`src/rtl/lockstep_fault_ctrl_if.sv`:
```
// Signal bundle between the lockstep comparator/software side and the fault controller.
// The controller connects through the slave modport; the driving environment uses master.
interface lockstep_fault_ctrl_if;
    logic        mismatch_in;
    logic        clear_fault;
    logic        core_reset_req;
    logic        fault_fatal;
    logic        busy;
    logic [2:0]  state_out;
    logic [3:0]  retry_count;
    logic [15:0] err_count;

    modport master (
        output mismatch_in, clear_fault,
        input  core_reset_req, fault_fatal, busy, state_out, retry_count, err_count
    );

    modport slave (
        input  mismatch_in, clear_fault,
        output core_reset_req, fault_fatal, busy, state_out, retry_count, err_count
    );
endinterface

```
`src/rtl/lockstep_fault_ctrl.sv`:
```
// Lockstep fault controller: on a core mismatch it pulses a core reset, blanks the comparator
// while the cores settle, and escalates to a latched fatal state after too many retries.
module lockstep_fault_ctrl #(
    parameter int MAX_RETRY      = 2,
    parameter int RECOVER_CYCLES = 4,
    parameter int SETTLE_CYCLES  = 3,
    parameter int CLEAN_WINDOW   = 16
) (
    input  logic                  clk,
    input  logic                  reset,
    lockstep_fault_ctrl_if.slave  bus
);
    localparam logic [2:0] ST_RUN     = 3'd0;
    localparam logic [2:0] ST_DETECT  = 3'd1;
    localparam logic [2:0] ST_RECOVER = 3'd2;
    localparam logic [2:0] ST_SETTLE  = 3'd3;
    localparam logic [2:0] ST_FATAL   = 3'd4;

    localparam logic [3:0]  RETRY_LIMIT  = 4'(MAX_RETRY);
    localparam logic [15:0] RECOVER_LAST = 16'(RECOVER_CYCLES - 1);
    localparam logic [15:0] SETTLE_LAST  = 16'(SETTLE_CYCLES - 1);
    localparam logic [15:0] CLEAN_LAST   = 16'(CLEAN_WINDOW - 1);

    logic [2:0]  state_q, state_d;
    logic [3:0]  retry_q, retry_d;
    logic [15:0] err_q, err_d;
    logic [15:0] clean_q, clean_d;
    logic [15:0] cyc_q, cyc_d;
    logic        core_reset_q;
    logic        fatal_q;
    logic        busy_q;

    // Phase counters use terminal-count compares so they never rely on wrapping.
    always_comb begin
        state_d = state_q;
        retry_d = retry_q;
        err_d   = err_q;
        clean_d = clean_q;
        cyc_d   = cyc_q;
        case (state_q)
            ST_RUN: begin
                if (bus.mismatch_in) begin
                    state_d = ST_DETECT;
                    clean_d = '0;
                    if (err_q != 16'hFFFF) err_d = err_q + 16'd1;
                end else if (clean_q == CLEAN_LAST) begin
                    clean_d = '0;
                    retry_d = '0;
                end else begin
                    clean_d = clean_q + 16'd1;
                end
            end
            ST_DETECT: begin
                cyc_d = '0;
                if (retry_q == RETRY_LIMIT) begin
                    state_d = ST_FATAL;
                end else begin
                    retry_d = retry_q + 4'd1;
                    state_d = ST_RECOVER;
                end
            end
            ST_RECOVER: begin
                if (cyc_q == RECOVER_LAST) begin
                    cyc_d   = '0;
                    state_d = ST_SETTLE;
                end else begin
                    cyc_d = cyc_q + 16'd1;
                end
            end
            ST_SETTLE: begin
                if (cyc_q == SETTLE_LAST) begin
                    cyc_d   = '0;
                    state_d = ST_RUN;
                end else begin
                    cyc_d = cyc_q + 16'd1;
                end
            end
            ST_FATAL: begin
                if (bus.clear_fault) begin
                    state_d = ST_RUN;
                    retry_d = '0;
                    clean_d = '0;
                end
            end
            default: begin
                state_d = ST_FATAL;
                cyc_d   = '0;
            end
        endcase
    end

    // Status outputs are registered from the next state so they line up with state_out.
    always_ff @(posedge clk or negedge reset) begin
        if (!reset) begin
            state_q      <= ST_RUN;
            retry_q      <= '0;
            err_q        <= '0;
            clean_q      <= '0;
            cyc_q        <= '0;
            core_reset_q <= 1'b0;
            fatal_q      <= 1'b0;
            busy_q       <= 1'b0;
        end else begin
            state_q      <= state_d;
            retry_q      <= retry_d;
            err_q        <= err_d;
            clean_q      <= clean_d;
            cyc_q        <= cyc_d;
            core_reset_q <= (state_d == ST_RECOVER) || (state_d == ST_FATAL);
            fatal_q      <= (state_d == ST_FATAL);
            busy_q       <= (state_d != ST_RUN);
        end
    end

    assign bus.core_reset_req = core_reset_q;
    assign bus.fault_fatal    = fatal_q;
    assign bus.busy           = busy_q;
    assign bus.state_out      = state_q;
    assign bus.retry_count    = retry_q;
    assign bus.err_count      = err_q;
endmodule

```
`src/flat_wrapper.sv`:
```
// flat-port wrapper written by rule: the top's interface ports become plain ports
module lockstep_fault_ctrl_flat 
#(
    parameter int MAX_RETRY      = 2,
    parameter int RECOVER_CYCLES = 4,
    parameter int SETTLE_CYCLES  = 3,
    parameter int CLEAN_WINDOW   = 16
)
  (clk, reset, bus_mismatch_in, bus_clear_fault, bus_core_reset_req, bus_fault_fatal, bus_busy, bus_state_out, bus_retry_count, bus_err_count);
  lockstep_fault_ctrl_if bus_i ();
  input  logic clk;
  input  logic reset;
  input wire logic [$bits(bus_i.mismatch_in)-1:0] bus_mismatch_in;
  input wire logic [$bits(bus_i.clear_fault)-1:0] bus_clear_fault;
  output wire logic [$bits(bus_i.core_reset_req)-1:0] bus_core_reset_req;
  output wire logic [$bits(bus_i.fault_fatal)-1:0] bus_fault_fatal;
  output wire logic [$bits(bus_i.busy)-1:0] bus_busy;
  output wire logic [$bits(bus_i.state_out)-1:0] bus_state_out;
  output wire logic [$bits(bus_i.retry_count)-1:0] bus_retry_count;
  output wire logic [$bits(bus_i.err_count)-1:0] bus_err_count;
  assign bus_i.mismatch_in = bus_mismatch_in;
  assign bus_i.clear_fault = bus_clear_fault;
  assign bus_core_reset_req = bus_i.core_reset_req;
  assign bus_fault_fatal = bus_i.fault_fatal;
  assign bus_busy = bus_i.busy;
  assign bus_state_out = bus_i.state_out;
  assign bus_retry_count = bus_i.retry_count;
  assign bus_err_count = bus_i.err_count;
  lockstep_fault_ctrl #(.MAX_RETRY(MAX_RETRY), .RECOVER_CYCLES(RECOVER_CYCLES), .SETTLE_CYCLES(SETTLE_CYCLES), .CLEAN_WINDOW(CLEAN_WINDOW)) u_core (.clk(clk), .reset(reset), .bus(bus_i));
endmodule
```
`config.mk`:
```
export PLATFORM = ihp-sg13g2
export DESIGN_NAME = lockstep_fault_ctrl_flat
export DESIGN_NICKNAME = d
export VERILOG_FILES = /design/src/rtl/lockstep_fault_ctrl_if.sv /design/src/rtl/lockstep_fault_ctrl.sv /design/src/flat_wrapper.sv
export SDC_FILE = /design/constraint.sdc
export NUM_CORES = 1
export LEC_CHECK = 0
export BUFFER_PORTS_ARGS = -buffer_cell sg13g2_buf_2
export CAP_MARGIN = 20
export CORE_MARGIN = 35
export CORE_UTILIZATION = 51
export DETAILED_ROUTE_END_ITERATION = 7
export PLACE_DENSITY = 0.79
export SYNTH_ARGS = -nofsm -noshare
export SYNTH_HDL_FRONTEND = slang
export SYNTH_SLANG_ARGS = --single-unit
```
`constraint.sdc`:
```
create_clock -name clk -period 1.3 [get_ports clk]
set_input_delay 0.13 -clock clk [delete_from_list [all_inputs] [get_ports clk]]
set_output_delay 0.13 -clock clk [all_outputs]
set_load 0.01 [all_outputs]
```
`ihp-sg13g2_excerpts/config.mk`:
```
# Some lines of ihp-sg13g2/config.mk
# The design's config.mk overrides what is set with ?=.
export DONT_USE_CELLS += \
sg13g2_lgcp_1 \
sg13g2_sighold \
sg13g2_slgcp_1 \
sg13g2_dfrbp_2
export IO_PLACER_V ?= Metal2
export IO_PLACER_H ?= Metal3
export CORE_MARGIN ?= 17.5
export PLACE_DENSITY ?= 0.65
export MIN_ROUTING_LAYER    ?= Metal2
export MAX_ROUTING_LAYER    ?= Metal5
```
`ihp-sg13g2_excerpts/tech.lef`:
```
# Some lines of ihp-sg13g2/lef/sg13g2_tech.lef
LAYER Metal1
  TYPE ROUTING ;
  DIRECTION HORIZONTAL ;
  PITCH 0.42 ;
  WIDTH 0.16 ;
END Metal1
LAYER Metal2
  TYPE ROUTING ;
  DIRECTION VERTICAL ;
  PITCH 0.48 ;
  WIDTH 0.20 ;
END Metal2
LAYER Metal3
  TYPE ROUTING ;
  DIRECTION HORIZONTAL ;
  PITCH 0.42 ;
  WIDTH 0.20 ;
END Metal3
LAYER Metal4
  TYPE ROUTING ;
  DIRECTION VERTICAL ;
  PITCH 0.48 ;
  WIDTH 0.20 ;
END Metal4
LAYER Metal5
  TYPE ROUTING ;
  DIRECTION HORIZONTAL ;
  PITCH 0.42 ;
  WIDTH 0.20 ;
END Metal5
# Some lines of ihp-sg13g2/lef/sg13g2_stdcell.lef
SITE CoreSite
  CLASS CORE ;
  SIZE 0.48 BY 3.78 ;
END CoreSite
```
`ihp-sg13g2_excerpts/setRC.tcl`:
```
# Some lines of ihp-sg13g2/setRC.tcl
# kohm/um and pF/um, for estimates until the routed wires are extracted.
set_layer_rc -layer Metal2 -resistance 2.53519E-03 -capacitance 1.69121E-04
set_layer_rc -layer Metal3 -resistance 1.54329E-03 -capacitance 1.82832E-04
set_layer_rc -layer Metal4 -resistance 6.31424E-04 -capacitance 1.66454E-04
set_layer_rc -layer Metal5 -resistance 6.84051E-04 -capacitance 8.57431E-05
set_wire_rc -signal -resistance 2.07259E-03 -capacitance 1.73072E-04
set_wire_rc -clock -resistance 2.48603E-03 -capacitance 1.44812E-04
```
`ihp-sg13g2_excerpts/cells.lib`:
```
/* An excerpt, not the whole library; the values are those that the flow read. It holds, for a
   selection of cell families, the type with the most total area after synthesis of the first run.
   Some cells of the worst setup path after layout of the first run are included. Some of that
   path's arcs have their delay table, with only the index points near the path's slews and loads.
   Where several tables fit an arc's edges, the slowest sets its delay; tables that set no delay on
   this path are left out. Everything else is left out. */
/* ihp-sg13g2/lib/sg13g2_stdcell_typ_1p20V_25C.lib */
library (sg13g2_stdcell_typ_1p20V_25C) {
  delay_model : table_lookup;
  capacitive_load_unit (1,pf);
  leakage_power_unit : "1pW";
  time_unit : "1ns";
  voltage_unit : "1V";
  input_threshold_pct_fall : 50;
  input_threshold_pct_rise : 50;
  nom_temperature : 25;
  nom_voltage : 1.2;
  output_threshold_pct_fall : 50;
  output_threshold_pct_rise : 50;
  slew_lower_threshold_pct_fall : 20;
  slew_lower_threshold_pct_rise : 20;
  slew_upper_threshold_pct_fall : 80;
  slew_upper_threshold_pct_rise : 80;
  operating_conditions (sg13g2_stdcell_typ_1p20V_25C) {
    process : 1;
    temperature : 25;
    voltage : 1.2;
  }
  lu_table_template (TIMING_DELAY_7x7ds1) {
    variable_1 : input_net_transition;
    variable_2 : total_output_net_capacitance;
  }
  cell (sg13g2_a21oi_1) {
    area : 9.072;
    cell_leakage_power : 114.477;
    pin (Y) {
      direction : "output";
      function : "!((A1*A2)+B1)";
    }
    pin (A1) {
      direction : "input";
      capacitance : 0.00301392;
      rise_capacitance : 0.00298592;
      fall_capacitance : 0.00304192;
    }
    pin (A2) {
      direction : "input";
      capacitance : 0.00304949;
      rise_capacitance : 0.00309582;
      fall_capacitance : 0.00300316;
    }
    pin (B1) {
      direction : "input";
      capacitance : 0.00287829;
      rise_capacitance : 0.0029488;
      fall_capacitance : 0.00280779;
    }
  }
  cell (sg13g2_and2_2) {
    area : 10.8864;
    pin (X) {
      direction : "output";
      function : "(A*B)";
      timing () {
        related_pin : "A";
        timing_sense : positive_unate;
        timing_type : combinational;
        cell_rise (TIMING_DELAY_7x7ds1) {
          index_1 ("0.0186, 0.0966");
          index_2 ("0.001, 0.0468, 0.078");
          values ( \
            "0.0820807, 0.159907, 0.203916", \
            "0.118442, 0.19711, 0.241118" \
          );
        }
      }
    }
    pin (A) {
      direction : "input";
      capacitance : 0.00253864;
      rise_capacitance : 0.00254264;
      fall_capacitance : 0.00253463;
    }
    pin (B) {
      direction : "input";
      capacitance : 0.00255322;
      rise_capacitance : 0.00261141;
      fall_capacitance : 0.00249503;
    }
  }
  cell (sg13g2_buf_1) {
    area : 7.2576;
    pin (X) {
      direction : "output";
      function : "A";
      timing () {
        related_pin : "A";
        timing_sense : positive_unate;
        timing_type : combinational;
        cell_rise (TIMING_DELAY_7x7ds1) {
          index_1 ("0.174, 0.3294, 0.6408");
          index_2 ("0.001, 0.0234");
          values ( \
            "0.103788, 0.170779", \
            "0.132908, 0.202704", \
            "0.172056, 0.249008" \
          );
        }
      }
    }
    pin (A) {
      direction : "input";
      capacitance : 0.00226339;
      rise_capacitance : 0.00229273;
      fall_capacitance : 0.00223405;
    }
  }
  cell (sg13g2_dfrbpq_1) {
    area : 48.9888;
    cell_leakage_power : 510.516;
    pin (Q) {
      direction : "output";
      function : "IQ";
      timing () {
        related_pin : "CLK";
        timing_sense : non_unate;
        timing_type : rising_edge;
        cell_rise (TIMING_DELAY_7x7ds1) {
          index_1 ("0.0186, 0.0966, 0.174");
          index_2 ("0.001, 0.0234");
          values ( \
            "0.156312, 0.221556", \
            "0.193883, 0.259702", \
            "0.219552, 0.28525" \
          );
        }
      }
    }
    pin (CLK) {
      direction : "input";
      capacitance : 0.00276968;
      rise_capacitance : 0.00296935;
      fall_capacitance : 0.00253673;
    }
    pin (D) {
      direction : "input";
      capacitance : 0.00141962;
      rise_capacitance : 0.00140953;
      fall_capacitance : 0.00142972;
    }
    pin (RESET_B) {
      direction : "input";
      capacitance : 0.00508666;
      rise_capacitance : 0.00509659;
      fall_capacitance : 0.00507838;
    }
    ff (IQ,IQN) {
      clear : "RESET_B'";
      clocked_on : "CLK";
      next_state : "D";
    }
  }
  cell (sg13g2_nand3_1) {
    area : 9.072;
    cell_leakage_power : 87.1848;
    pin (Y) {
      direction : "output";
      function : "!(A*B*C)";
      timing () {
        related_pin : "A";
        timing_sense : negative_unate;
        timing_type : combinational;
        cell_fall (TIMING_DELAY_7x7ds1) {
          index_1 ("0.0186, 0.0966");
          index_2 ("0.001, 0.0234");
          values ( \
            "0.0439296, 0.180243", \
            "0.0694206, 0.217081" \
          );
        }
      }
    }
    pin (A) {
      direction : "input";
      capacitance : 0.00287977;
      rise_capacitance : 0.00291574;
      fall_capacitance : 0.0028438;
    }
    pin (B) {
      direction : "input";
      capacitance : 0.00300949;
      rise_capacitance : 0.00311491;
      fall_capacitance : 0.00290407;
    }
    pin (C) {
      direction : "input";
      capacitance : 0.00297917;
      rise_capacitance : 0.00310025;
      fall_capacitance : 0.00285809;
    }
  }
  cell (sg13g2_nor2_1) {
    area : 7.2576;
    cell_leakage_power : 82.9235;
    pin (Y) {
      direction : "output";
      function : "!(A+B)";
    }
    pin (A) {
      direction : "input";
      capacitance : 0.00304068;
      rise_capacitance : 0.00301218;
      fall_capacitance : 0.00306918;
    }
    pin (B) {
      direction : "input";
      capacitance : 0.00291906;
      rise_capacitance : 0.00299277;
      fall_capacitance : 0.00284534;
    }
  }
  cell (sg13g2_nor4_2) {
    area : 21.7728;
    pin (Y) {
      direction : "output";
      function : "!(A+B+C+D)";
      timing () {
        related_pin : "A";
        timing_sense : negative_unate;
        timing_type : combinational;
        cell_rise (TIMING_DELAY_7x7ds1) {
          index_1 ("0.0966, 0.174, 0.3294");
          index_2 ("0.001, 0.0468");
          values ( \
            "0.13666, 0.41212", \
            "0.153314, 0.431654", \
            "0.175937, 0.465974" \
          );
        }
      }
    }
    pin (A) {
      direction : "input";
      capacitance : 0.00575888;
      rise_capacitance : 0.00569235;
      fall_capacitance : 0.0058254;
    }
    pin (B) {
      direction : "input";
      capacitance : 0.00571716;
      rise_capacitance : 0.00569981;
      fall_capacitance : 0.0057345;
    }
    pin (C) {
      direction : "input";
      capacitance : 0.00567206;
      rise_capacitance : 0.00570015;
      fall_capacitance : 0.00564397;
    }
    pin (D) {
      direction : "input";
      capacitance : 0.00553397;
      rise_capacitance : 0.00571868;
      fall_capacitance : 0.00534926;
    }
  }
  cell (sg13g2_o21ai_1) {
    area : 9.072;
    cell_leakage_power : 126.64;
    pin (Y) {
      direction : "output";
      function : "!((A1+A2)*B1)";
    }
    pin (A1) {
      direction : "input";
      capacitance : 0.00337155;
      rise_capacitance : 0.00346418;
      fall_capacitance : 0.00327892;
    }
    pin (A2) {
      direction : "input";
      capacitance : 0.0033406;
      rise_capacitance : 0.00352754;
      fall_capacitance : 0.00315366;
    }
    pin (B1) {
      direction : "input";
      capacitance : 0.00320963;
      rise_capacitance : 0.00329962;
      fall_capacitance : 0.00311964;
    }
  }
  cell (sg13g2_xnor2_1) {
    area : 14.5152;
    pin (Y) {
      direction : "output";
      function : "!(A^B)";
      timing () {
        related_pin : "B";
        timing_sense : positive_unate;
        timing_type : combinational;
        when : "A";
        cell_fall (TIMING_DELAY_7x7ds1) {
          index_1 ("0.0186, 0.0966, 0.174");
          index_2 ("0.001, 0.0234");
          values ( \
            "0.0719399, 0.16319", \
            "0.103958, 0.197621", \
            "0.124748, 0.219568" \
          );
        }
      }
    }
    pin (A) {
      direction : "input";
      capacitance : 0.00562179;
      rise_capacitance : 0.00565498;
      fall_capacitance : 0.0055886;
    }
    pin (B) {
      direction : "input";
      capacitance : 0.00508831;
      rise_capacitance : 0.00510961;
      fall_capacitance : 0.00506701;
    }
  }
}
```
; ---- Word level (Yosys, flattened, before mapping)
; Cells that the tools add are included.
[classes]
n_bitwise = 0
n_mux = 18
eq_ne = 15
n_lt_le_gt_ge = 0
multipliers = 0
add_sub_neg = 4
n_reduce_logical = 9
shift = 0
n_div = 0
[op_table]
columns = op, n
row1 = $mux W16, 5
row2 = $add A16 B1 Y16 const B, 3
row3 = $pmux W16 S3, 1
row4 = $eq A16 B2 Y1 const B, 2
row5 = $pmux W16 S2, 1
row6 = $eq A16 B4 Y1 const B, 1
row7 = $mux W4, 4
row8 = $ne A16 B16 Y1 const B, 1
row9 = $mux W3, 5
row10 = $pmux W3 S5, 1
row11 = $pmux W4 S3, 1
row12 = $eq A3 B2 Y1 const B, 3
row13 = $eq A3 B3 Y1 const B, 2
row14 = $ne A2 B2 Y1 const B, 3
row15 = $reduce_bool A3 Y1, 2
row16 = $reduce_and A5 Y1, 1
row17 = $add A4 B1 Y4 const B, 1
row18 = $eq A4 B2 Y1 const B, 1
row19 = $eq A3 B1 Y1 const B, 1
row20 = $logic_not A3 Y1, 1
row21 = $reduce_and A3 Y1, 1
row22 = $ne A2 B1 Y1 const B, 1
row23 = $reduce_and A2 Y1, 1
row24 = $reduce_bool A2 Y1, 1
row25 = other kinds (2), 2
[totals]
word_cells = 54
mem_bits_rw = 0
mem_count = 0
inputBits = 4
mem_bits_ro = 0
regBits = 58
latchBits = 0
out_inout_bits = 26

; ---- Depth between registers and ports, before layout
; Gate-level depths: netlist of the first run.
[depth]
word_depth = 5
mapped_depth = 6
mapped_depth_nobuf = 5

; ---- Worst setup path after synthesis of the first run
; Ideal clock, no wire load.
[synth_timing]
path_kind = register to register
from = register u_core.state_q[1] (netlist: u_core.bus.state_out[1])
to = register u_core.err_q[14] (netlist: u_core.bus.err_count[14])
arrival_time_ns = 1.113
setup_ns = 0.122
stages_incl_launch_ff = 6
setup_slack_ns = 0.064
path_buffers = 0
required_time_ns = 1.178
cell_sequence = dfrbpq_1 -> nor3_2 -> nand2_2 -> nor4_2 -> and4_1 -> mux2_1
[synth_via]
elab_chain_cells = 2
[synth_rtl]
columns = element, line_no
row1 = "start, declared", lockstep_fault_ctrl.sv:24  ; logic [2:0] state_q, state_d;
row2 = "start signal, assigned", lockstep_fault_ctrl.sv:104  ; state_q <= state_d;
row3 = $logic_not A3 Y1, lockstep_fault_ctrl.sv:40  ; case (state_q)
row4 = $reduce_and A3 Y1 (no line), --
row5 = "end signal, assigned", lockstep_fault_ctrl.sv:106  ; err_q <= err_d;
row6 = "end, declared", lockstep_fault_ctrl.sv:26  ; logic [15:0] err_q, err_d;
; No other way between the ends.
; A chain may end at the register's enable or synchronous reset.

; ---- Worst setup path after layout of the first run
[layout_timing]
from = register u_core.err_q[0] (netlist: u_core.bus.err_count[0])
to = register u_core.err_q[8] (netlist: u_core.bus.err_count[8])
[layout_via]
elab_chain_cells = 2
elab_cells_between_ends = 3
[layout_rtl]
columns = element
row1 = "parallel branches: the longest is 2 deep, another holds $add A16 B1 Y16"
; Several ways; the timed one is not identified.

; ---- Cells and area after synthesis of the first run, for the excerpt's cell types
[synth_cells_by_type]
columns = cell, n, area_um2
row1 = dfrbpq_1, 57, 2792.4
row2 = o21ai_1, 35, 317.5
row3 = nor2_1, 30, 217.7
row4 = nand3_1, 23, 208.7
row5 = a21oi_1, 19, 172.4
row6 = xnor2_1, 8, 116.1
row7 = nor4_2, 3, 65.3
row8 = buf_1, 8, 58.1
row9 = types not in the excerpt (23), 135, 1429.7
row10 = total, 318, 5377.8

; ---- Worst setup path after layout of the first run, arc by arc
; Extracted parasitics: loads include the wires, and delays are computed at the effective capacitance, not at the whole load.
[layout_launch]
path_kind = register to register
launch_clk_at_ns = 0.3219
[layout_path_arcs]
columns = cell, arc, edge_in_out, input_wire_delay_ns, input_slew_ns, output_load_pF, arc_delay_ns
row1 = dfrbpq_1, CLK to Q, rise to rise, 0.0000, 0.0301, 0.0196, 0.2161
row2 = and2_2, A to X, rise to rise, 0.0001, 0.0872, 0.0108, 0.1308
row3 = nand3_1, A to Y, rise to fall, 0.0001, 0.0412, 0.0203, 0.1714
row4 = nor4_2, A to Y, fall to rise, 0.0001, 0.1855, 0.0259, 0.3068
row5 = buf_1, A to X, rise to rise, 0.0004, 0.2702, 0.0078, 0.1428
row6 = nand2_1, B to Y, rise to fall, 0.0001, 0.0483, 0.0058, 0.0655
row7 = xnor2_1, B to Y, fall to fall, 0.0000, 0.0587, 0.0032, 0.0976
[layout_capture]
arrival_time_ns = 1.4537
required_time_ns = 1.5051
setup_slack_ns = 0.0514

==> results.json, run 1 <==
{
  "status": "finished, violations left",
  "violations": "max-fanout violations",
  "p_int_mw": 4.25,
  "setup_viol": 0,
  "numClockSinks": 57,
  "layout.nets": 410,
  "hpwl_um": 7460,
  "grt_pass1_vias": 2576,
  "antenna_found_initial": 0,
  "syn_area_um2": 5380,
  "maxSlewViolCount": 0,
  "vias": 2637,
  "antenna-diode-count": 0,
  "io_pins": 30,
  "setup_tns_ns": 0,
  "peakVddDrop_mv": 12.2,
  "core_area_um2": 10000,
  "yosysSeqAreaShare": 0.519,
  "crit_slowest_cell": "nor4_2",
  "dieArea_um2": 29800,
  "vias_per_cell": 6.42,
  "p_leak_nw": 268,
  "metal4_length_um": 322,
  "cts_root_buf": "buf_4",
  "startpoint_type": "flip-flop",
  "die_h_um": 173,
  "cts.htree.levels": 4,
  "ys_ff_latch": 57,
  "synth.area.top_cells": "dfrbpq_1, o21ai_1, nor2_1, nand3_1, nand2_1",
  "timing.fmax_mhz": 801,
  "die_x_um": 173,
  "tap_cells": 0,
  "clockBufferDepth": 2,
  "grt_pass1_wl_um": 15500,
  "period_share": 0.960,
  "synth_nets": 322,
  "numPortBuffers": 29,
  "yosys_warnings": 1,
  "cpPeakStageDelay_ns": 0.31,
  "post-route-util": 0.634,
  "synth_ff_type": "dfrbpq_1",
  "place_ws_ns": 0.0489,
  "worst-endpoint-arrival_ns": 1.45,
  "initialDrtViolationCount": 161,
  "power.switching_mw": 1.52,
  "syn_area_per_cell_um2": 16.9,
  "routedWlPerCell_um": 24.1,
  "start_util": 0.535,
  "clockPowerShare": 0.251,
  "fin_crit_ns": 1.25,
  "route.detailed.drc": 0,
  "swShare": 0.264,
  "synth_cells": 318,
  "fin_ws_ns": 0.0514,
  "synthDistinctLibCells": 31,
  "firstDrtPassIters": 4,
  "synth.top_cell.area_share": 0.519,
  "pwr-share-comb": 0.243,
  "dpl-instance-area_um2": 5850,
  "crit_fanout": 5,
  "power_frac_seq": 0.505,
  "postRouteAntennaNets": 0,
  "routabilityCongestion": 0.488,
  "tightestPinTransition_ns": 0.270,
  "numCtsBuffers": 17,
  "power_density_nw_per_um2": 907,
  "rows": 26,
  "hold_path.class": "in -> reg",
  "overflow": 0,
  "grt_max_degree": 17,
  "cp-end-kind": "flip-flop",
  "maxSlewHeadroom": 0.892,
  "drv_fanout": 1,
  "crit_type": "reg -> reg",
  "skew_ns": 0.00473,
  "drive_gt1_frac": 0.153,
  "timing.critical_path.cells": "and2_2 > nand3_1 > nor4_2 > buf_1 > nand2_1 > xnor2_1",
  "gr-usage-all-layers": 0.0458,
  "yosysTopAreaCell": "dfrbpq_1",
  "area_growth_pct": 18.4,
  "route.layer.metal2.wl_um": 5550,
  "timing_hold_violations_final": 0,
  "clk_pin_slew_ns": 0.03,
  "postLayoutCellArea_um2": 6370,
  "finalWirelength_um": 9890,
  "tritoncts": "built",
  "maxCapViolCount": 0,
  "wl_metal3_um": 4020,
  "worstPathRequired_ns": 1.51,
  "clock_latency_ns": 0.33
}
-- layout make-up --
cell class | count | area (µm²)
Inverter | 10 | 54.4
Sequential cell | 57 | 2790
Clock inverter | 7 | 38.1
Multi-Input combinational cell | 241 | 2440
Timing Repair Buffer | 79 | 651
Fill cell | 500 | 3680
Clock buffer | 17 | 392
-- worst max-delay path, delay by kind of cell, from the launching register on --
kind,cells,cell delay [ns]
flip-flops,1,0.22
buffers and inverters,1,0.14
XOR/XNOR,1,0.10
AND/OR/NAND/NOR,4,0.68
-- power groups by stage --
stage          Combinational, mW  Sequential [mW]  Clock (mW)
6_report                    1.41             2.92        1.45
4_1_cts                     1.39             2.91        1.47
2_1_floorplan              0.785             2.95           0
3_3_place_gp                1.32             2.92           0
3_5_place_dp                1.37             2.93           0
5_1_grt                     1.56             2.94        1.54
-- routing by layer --
metal,GRT usage,vias to the layer above,share of wire
Metal1,-,1362,-
Metal2,0.119,1200,0.56
Metal3,0.0679,75,0.41
Metal4,0.00166,0,0.033
Metal5,0,-,0
-- state kept, by name (all words and copies together) (netlist names) --
name                       cells
u_core.bus.busy                1
u_core.bus.core_reset_req      1
u_core.bus.err_count          16
u_core.bus.fault_fatal         1
u_core.bus.retry_count         4
u_core.bus.state_out           2
u_core.clean_q                16
u_core.cyc_q                  16
-- per-stage QoR --
step,power (mW),cells,hold slack (ns)
after floorplan,3.74,318,0.227
after global placement,4.24,378,0.280
after detailed placement,4.30,378,0.284
after CTS,5.77,403,0.0682
after global routing,6.05,411,0.0831
final,5.78,411,0.0855
-- worst paths after layout --
kind / startpoint / to / slack (ns) / depth (start not counted)
hold / removal: bus_mismatch_in / u_core.bus.err_count[1]$_DFFE_PN0P_ / 0.09 / 3
setup / recovery: u_core.bus.err_count[0]$_DFFE_PN0P_ / u_core.bus.err_count[8]$_DFFE_PN0P_ / 0.05 / 6
hold reg to reg: u_core.bus.err_count[10]$_DFFE_PN0P_ / u_core.bus.err_count[10]$_DFFE_PN0P_ / 0.29 / 1
min in group asynchronous: reset / u_core.bus.retry_count[3]$_DFFE_PN0P_ / 0.35 / 2
setup reg to reg: u_core.bus.err_count[0]$_DFFE_PN0P_ / u_core.bus.err_count[8]$_DFFE_PN0P_ / 0.05 / 6
max in group asynchronous: reset / u_core.clean_q[6]$_DFFE_PN0P_ / 0.43 / 4
-- kinds of logic after synthesis --
logic type / share of synthesized area
AO/OA/AOI/OAI: 0.123
multiplexers: 0.0169
XOR/XNOR: 0.0513
AND/OR/NAND/NOR: 0.261
buffers and inverters: 0.0280
flip-flops: 0.519
-- cell usage after synthesis (2+ instances only) --
| library cell | count |
|---|---|
| nor2_1 | 30 |
| nand4_1 | 13 |
| buf_1 | 8 |
| dfrbpq_1 | 57 |
| and2_1 | 8 |
| a21oi_1 | 19 |
| mux2_1 | 5 |
| nor3_1 | 7 |
| nor4_1 | 9 |
| inv_1 | 10 |
| o21ai_1 | 35 |
| nor4_2 | 3 |
| nand3b_1 | 4 |
| or2_1 | 3 |
| and4_1 | 7 |
| nand2b_1 | 9 |
| a22oi_1 | 2 |
| nand3_1 | 23 |
| a21o_1 | 12 |
| xnor2_1 | 8 |
| nand2_1 | 26 |
| xor2_1 | 11 |
-- layout by cell type, fill, tap and decap left out, drive strengths merged --
cell         synthesis  final
a21o                12     12
a21oi               19     19
a22oi                2      2
and2                 8      8
and3                 1      1
and4                 7      7
buf                 10     95
dfrbpq              57     57
dlygate4sd3          0      1
inv                 10     17
mux2                 5      5
nand2               27     27
nand2b               9      9
nand3               23     23
nand3b               4      4
nand4               13     13
nor2                31     31
nor2b                1      1
nor3                 8      8
nor4                12     12
o21ai               35     35
or2                  3      3
or3                  1      1
or4                  1      1
xnor2                8      8
xor2                11     11
-- timing repair --
action                                  in CTS  in global routing
hold endpoints to repair                     1                  0
gates resized for setup                      0                  5
setup buffers                                0                  8
hold buffers                                 1                  0
endpoints found under the setup margin       0                 15
Power figures use the tool's default switching activity.
==> run 2: changes to the inputs <==
--- a/config.mk
+++ b/config.mk
@@ -7,8 +7,9 @@
 export LEC_CHECK = 0
 export BUFFER_PORTS_ARGS = -buffer_cell sg13g2_buf_2
 export CAP_MARGIN = 20
-export CORE_MARGIN = 35
+export CORE_MARGIN = 20
 export CORE_UTILIZATION = 51
+export CTS_BUF_LIST = sg13g2_buf_16
 export DETAILED_ROUTE_END_ITERATION = 7
 export PLACE_DENSITY = 0.79
 export SYNTH_ARGS = -nofsm -noshare
==> results.json, run 2 (synthesized netlist as in run 1, its figures left out) <==
{
  "status": "finished, violations left",
  "violations": "max-fanout violations",
  "antenna_found_initial": 0,
  "swShare": 0.239,
  "wl_metal3_um": 3780,
  "top_usage_layer": "Metal2",
  "finalWirelength_um": 9360,
  "crit_fanout": 8,
  "cpPeakStageDelay_ns": 0.22,
  "cts.htree.levels": 4,
  "layout_common_cells": "dfrbpq_1, buf_1, o21ai_1",
  "fillers": 461,
  "skew_ns": 0.00319,
  "timing.critical_path.cells": "and4_1 > and4_1 > buf_4 > nand4_1 > xor2_1 > nor2_1",
  "peakVddDrop_mv": 8.42,
  "hold_path.class": "in -> reg",
  "p_leak_nw": 258,
  "startpoint_type": "flip-flop",
  "crit_slowest_cell": "dfrbpq_1",
  "clk_pin_slew_ns": 0.02,
  "grt_pass1_vias": 2436,
  "crit_type": "reg -> reg",
  "tap_cells": 0,
  "hpwl_um": 6710,
  "post_layout_nonfiller_instances": 411,
  "crit_top_cell": "and4_1",
  "rows": 26,
  "tritoncts": "built",
  "power_frac_seq": 0.428,
  "cp-end-kind": "flip-flop",
  "post-route-util": 0.670,
  "numPortBuffers": 29,
  "timing.fmax_mhz": 808,
  "pwr-share-comb": 0.197,
  "dpl.cell_count": 376,
  "gr-usage-metal2": 0.170,
  "overflow": 0,
  "vias": 2639,
  "postRouteAntennaNets": 0,
  "metal4_length_um": 414,
  "drive_gt1_frac": 0.139,
  "power.switching_mw": 1.64,
  "routedWlPerCell_um": 22.8,
  "worst-endpoint-arrival_ns": 1.32,
  "die_h_um": 143,
  "io_pins": 30,
  "initialDrtViolationCount": 181,
  "route.layer.metal2.wl_um": 5140,
  "gr-usage-all-layers": 0.0636,
  "firstDrtPassIters": 4,
  "die_x_um": 143,
  "tightestPinTransition_ns": 0.290,
  "drv_fanout": 1,
  "layout_commonest_cell": "dfrbpq_1",
  "ctsHoldBuffers": 0,
  "maxSlewViolCount": 0,
  "setup_viol": 0,
  "clockBufferDepth": 2,
  "vias_per_cell": 6.42,
  "start_util": 0.535,
  "hold_ws_ns": 0.186,
  "report.power.total_mw": 6.84,
  "maxSlewHeadroom": 0.884,
  "worstPathRequired_ns": 1.38,
  "numCtsBuffers": 17,
  "period_share": 0.952,
  "grt_max_degree": 17,
  "clock_latency_ns": 0.21,
  "p_int_mw": 5.20,
  "layout.nets": 410,
  "fin_crit_ns": 1.24,
  "clockPowerShare": 0.375,
  "antenna-diode-count": 0,
  "numClockSinks": 57,
  "area_growth_pct": 25.2,
  "dieArea_um2": 20400,
  "route.detailed.drc": 0,
  "grt_pass1_wl_um": 14700,
  "timing_hold_violations_final": 0,
  "routabilityCongestion": 0.487,
  "maxCapViolCount": 0,
  "use_metal4": 0,
  "metal3_usage": 0.0942,
  "cts_root_buf": "buf_16",
  "core_area_um2": 10000,
  "power_density_nw_per_um2": 1020
}
==> run 2: cell types whose count changed in the layout (fill, tap and decap cells not counted), sizes merged <==
cell,before,now
buf,95,96
dlygate4sd3,1,0
==> run 2: area by class of cell <==
cell class	count	area [µm²]	area share
clock buffer	17	771	0.115
timing repair buffer	79	640	0.0951
clock inverter	7	38.1	0.00566
sequential	57	2790	0.415
multi-input combinational	241	2430	0.362
inverter	10	54.4	0.00809
==> run 2: worst max-delay path, delay by kind of cell, from the launching register on <==
kind | cells | cell delay [ns]
xor+xnor | 1 | 0.14
buf+inv | 1 | 0.14
simple gates | 4 | 0.61
flops | 1 | 0.22
==> run 2: stage by stage <==
step           setup TNS [ns]  cell area (µm²)  worst slack, ns
2_1_floorplan               0             5380           0.0644
3_3_place_gp                0             5830           0.0838
3_5_place_dp                0             5830           0.0299
4_1_cts                     0             6640           0.0233
5_1_grt               -0.0705             6730          -0.0458
6_report                    0             6730           0.0619
==> run 2: worst paths after layout <==
path | endpoint | depth (start not counted) | slack, ns | start
worst max-delay path | u_core.clean_q[8]$_DFFE_PN0P_ | 6 | 0.06 | u_core.clean_q[0]$_DFFE_PN0P_
min in group asynchronous | u_core.bus.err_count[7]$_DFFE_PN0P_ | 2 | 0.29 | reset
worst max register to register | u_core.clean_q[8]$_DFFE_PN0P_ | 6 | 0.06 | u_core.clean_q[0]$_DFFE_PN0P_
worst min-delay path | u_core.bus.err_count[1]$_DFFE_PN0P_ | 3 | 0.19 | bus_mismatch_in
worst min register to register | u_core.bus.err_count[1]$_DFFE_PN0P_ | 1 | 0.30 | u_core.bus.err_count[1]$_DFFE_PN0P_
max in group asynchronous | u_core.clean_q[11]$_DFFE_PN0P_ | 3 | 0.71 | reset
==> run 2: routing by layer <==
metal	vias to the layer above	part of all wire
Metal4	3	0.044
Metal1	1369	-
Metal2	1190	0.55
Metal3	77	0.40
Metal5	-	0.0032
==> run 2: power groups by stage <==
stage / sequential, mW / clock (mW) / combinational [mW]
6_report: 2.92 / 2.56 / 1.35
5_1_grt: 2.95 / 2.66 / 1.49
4_1_cts: 2.92 / 2.59 / 1.33
3_5_place_dp: 2.94 / 0 / 1.31
3_3_place_gp: 2.93 / 0 / 1.29
2_1_floorplan: 2.95 / 0 / 0.785
==> run 2: repair_timing <==
| action | 4_1_cts | 5_1_grt |
|---|---|---|
| resized for setup | 0 | 2 |
| setup buffers | 0 | 11 |
| hold endpoints to repair | 0 | 0 |
| endpoints found under the setup margin | 0 | 11 |
==> run 3: changes to the inputs <==
--- a/config.mk
+++ b/config.mk
@@ -8,10 +8,10 @@
 export BUFFER_PORTS_ARGS = -buffer_cell sg13g2_buf_2
 export CAP_MARGIN = 20
 export CORE_MARGIN = 20
-export CORE_UTILIZATION = 51
+export CORE_UTILIZATION = 59
 export CTS_BUF_LIST = sg13g2_buf_16
 export DETAILED_ROUTE_END_ITERATION = 7
-export PLACE_DENSITY = 0.79
+export PLACE_DENSITY = 0.89
 export SYNTH_ARGS = -nofsm -noshare
 export SYNTH_HDL_FRONTEND = slang
 export SYNTH_SLANG_ARGS = --single-unit
==> results.json, run 3 (synthesized netlist as in run 1, its figures left out) <==
{
  "crit_type": "reg -> reg",
  "gr-usage-all-layers": 0.0870,
  "clockBufferDepth": 2,
  "status": "finished, violations left",
  "p_leak_nw": 178,
  "grt_max_degree": 17,
  "tap_cells": 0,
  "cts.htree.levels": 4,
  "fillers": 283,
  "layout_commonest_cell": "dfrbpq_1",
  "wl_metal3_um": 4980,
  "violations": "max-fanout violations, negative setup slack",
  "multi_input_area_um2": 2490,
  "setup_viol": 3,
  "die_h_um": 135,
  "tritoncts": "built",
  "power_density_nw_per_um2": 1040,
  "firstDrtPassIters": 5,
  "rrSetupSlack_ns": -0.03,
  "worst_r2r_path_depth": 6,
  "routabilityCongestion": 0.521,
  "worst-endpoint-arrival_ns": 1.41,
  "clk_pin_slew_ns": 0.02,
  "numPortBuffers": 29,
  "route.layer.metal2.wl_um": 6340,
  "area_growth_pct": 26.6,
  "cp-end-kind": "flip-flop",
  "clock_latency_ns": 0.21,
  "overflow": 0,
  "rsz0062_at_grt": "yes",
  "die_x_um": 135,
  "hpwl_um": 7280,
  "grt_pass1_vias": 2728,
  "antenna-diode-count": 0,
  "place_ws_ns": 0.0376,
  "rows": 24,
  "r2r_start": "u_core.bus.err_count[1]$_DFFE_PN0P_",
  "fin_ws_ns": -0.0333,
  "layout.nets": 411,
  "route.detailed.drc": 0,
  "postRouteAntennaNets": 0,
  "cts_root_buf": "buf_16",
  "dieArea_um2": 18400,
  "worstPathRequired_ns": 1.38,
  "timing.rr.end": "u_core.bus.err_count[10]$_DFFE_PN0P_",
  "drv_fanout": 1,
  "metal4_length_um": 1370,
  "maxCapViolCount": 0,
  "timing.fmax_mhz": 750,
  "core_area_um2": 8620,
  "period_share": 1.03,
  "vias_per_cell": 7.34,
  "timing_hold_violations_final": 0,
  "io_pins": 30,
  "grt_pass1_wl_um": 17500,
  "seq_area_um2": 2800,
  "worstSetupStartpoint": "u_core.bus.err_count[1]$_DFFE_PN0P_",
  "numCtsBuffers": 17,
  "hold_path.class": "in -> async",
  "layout_common_cells": "dfrbpq_1, buf_1, o21ai_1, buf_2, nor2_1",
  "antenna_found_initial": 0,
  "initialDrtViolationCount": 310,
  "drive_gt1_frac": 0.172,
  "dpl-instance-area_um2": 5870,
  "postLayoutCellArea_um2": 6810,
  "maxSlewHeadroom": 0.895,
  "crit_fanout": 4,
  "vias": 3026,
  "peakVddDrop_mv": 21.0,
  "skew_ns": 0.0114,
  "tightestPinTransition_ns": 0.264,
  "start_util": 0.624,
  "maxSlewViolCount": 0,
  "routedWlPerCell_um": 30.9,
  "finalWirelength_um": 12700,
  "report.power.total_mw": 7.11,
  "fin_crit_ns": 1.33,
  "numClockSinks": 57,
  "startpoint_type": "flip-flop"
}
-- run 3: final cells by class --
class	instances	share of cell area
multi-input cells	241	0.365
flip-flops and latches	57	0.411
repair buffers	80	0.0967
inverters	10	0.00799
clock inverters	7	0.00560
clock buffers	17	0.113
-- run 3: metrics by stage --
stage	util	cells	hold slack [ns]	setup TNS, ns
2_1_floorplan	-	318	0.227	0
3_3_place_gp	0.681	381	0.288	0
3_5_place_dp	0.681	381	0.294	0
4_1_cts	0.777	406	0.159	0
5_1_grt	0.790	412	0.162	-0.692
6_report	0.790	412	0.173	-0.0545
-- run 3: worst max-delay path by stage --
stage	end	slack [ns]
after detailed placement	u_core.bus.busy$_DFF_PN0_	0.04
final	u_core.bus.err_count[10]$_DFFE_PN0P_	-0.03
after global placement	u_core.bus.retry_count[1]$_DFFE_PN0P_	0.09
after global routing	u_core.bus.err_count[10]$_DFFE_PN0P_	-0.11
after floorplan	u_core.bus.err_count[14]$_DFFE_PN0P_	0.06
after CTS	u_core.bus.err_count[13]$_DFFE_PN0P_	0.01
-- run 3: timing repair --
item | CTS | global route
gates resized for setup | 0 | 14
cloned | 0 | 0
setup endpoints to repair | 1 | 20
setup buffers | 1 | 6
hold buffers | 0 | 0
pin swaps | 1 | 12
-- run 3: worst max-delay path, cell delays in order, from the launching register on --
cell and delay [ns]:
dfrbpq_1 0.21, and2_1 0.12, nand3_1 0.20, buf_2 0.14, nor4_2 0.21, nand4_1 0.17
xnor2_1 0.16
-- run 3: power by group --
part | total [mW] | switching, mW | internal [mW]
clock | 2.59 | 0.697 | 1.90
sequential | 2.97 | 0.201 | 2.77
combinational | 1.54 | 0.999 | 0.546
total | 7.11 | 1.90 | 5.21
-- run 3: routing by layer --
| layer | part of all wire | track usage | up-vias |
|---|---|---|---|
| Metal5 | 0.0017 | 0 | - |
| Metal4 | 0.11 | 0.00234 | 8 |
| Metal3 | 0.39 | 0.121 | 240 |
| Metal2 | 0.50 | 0.240 | 1418 |
| Metal1 | - | - | 1360 |
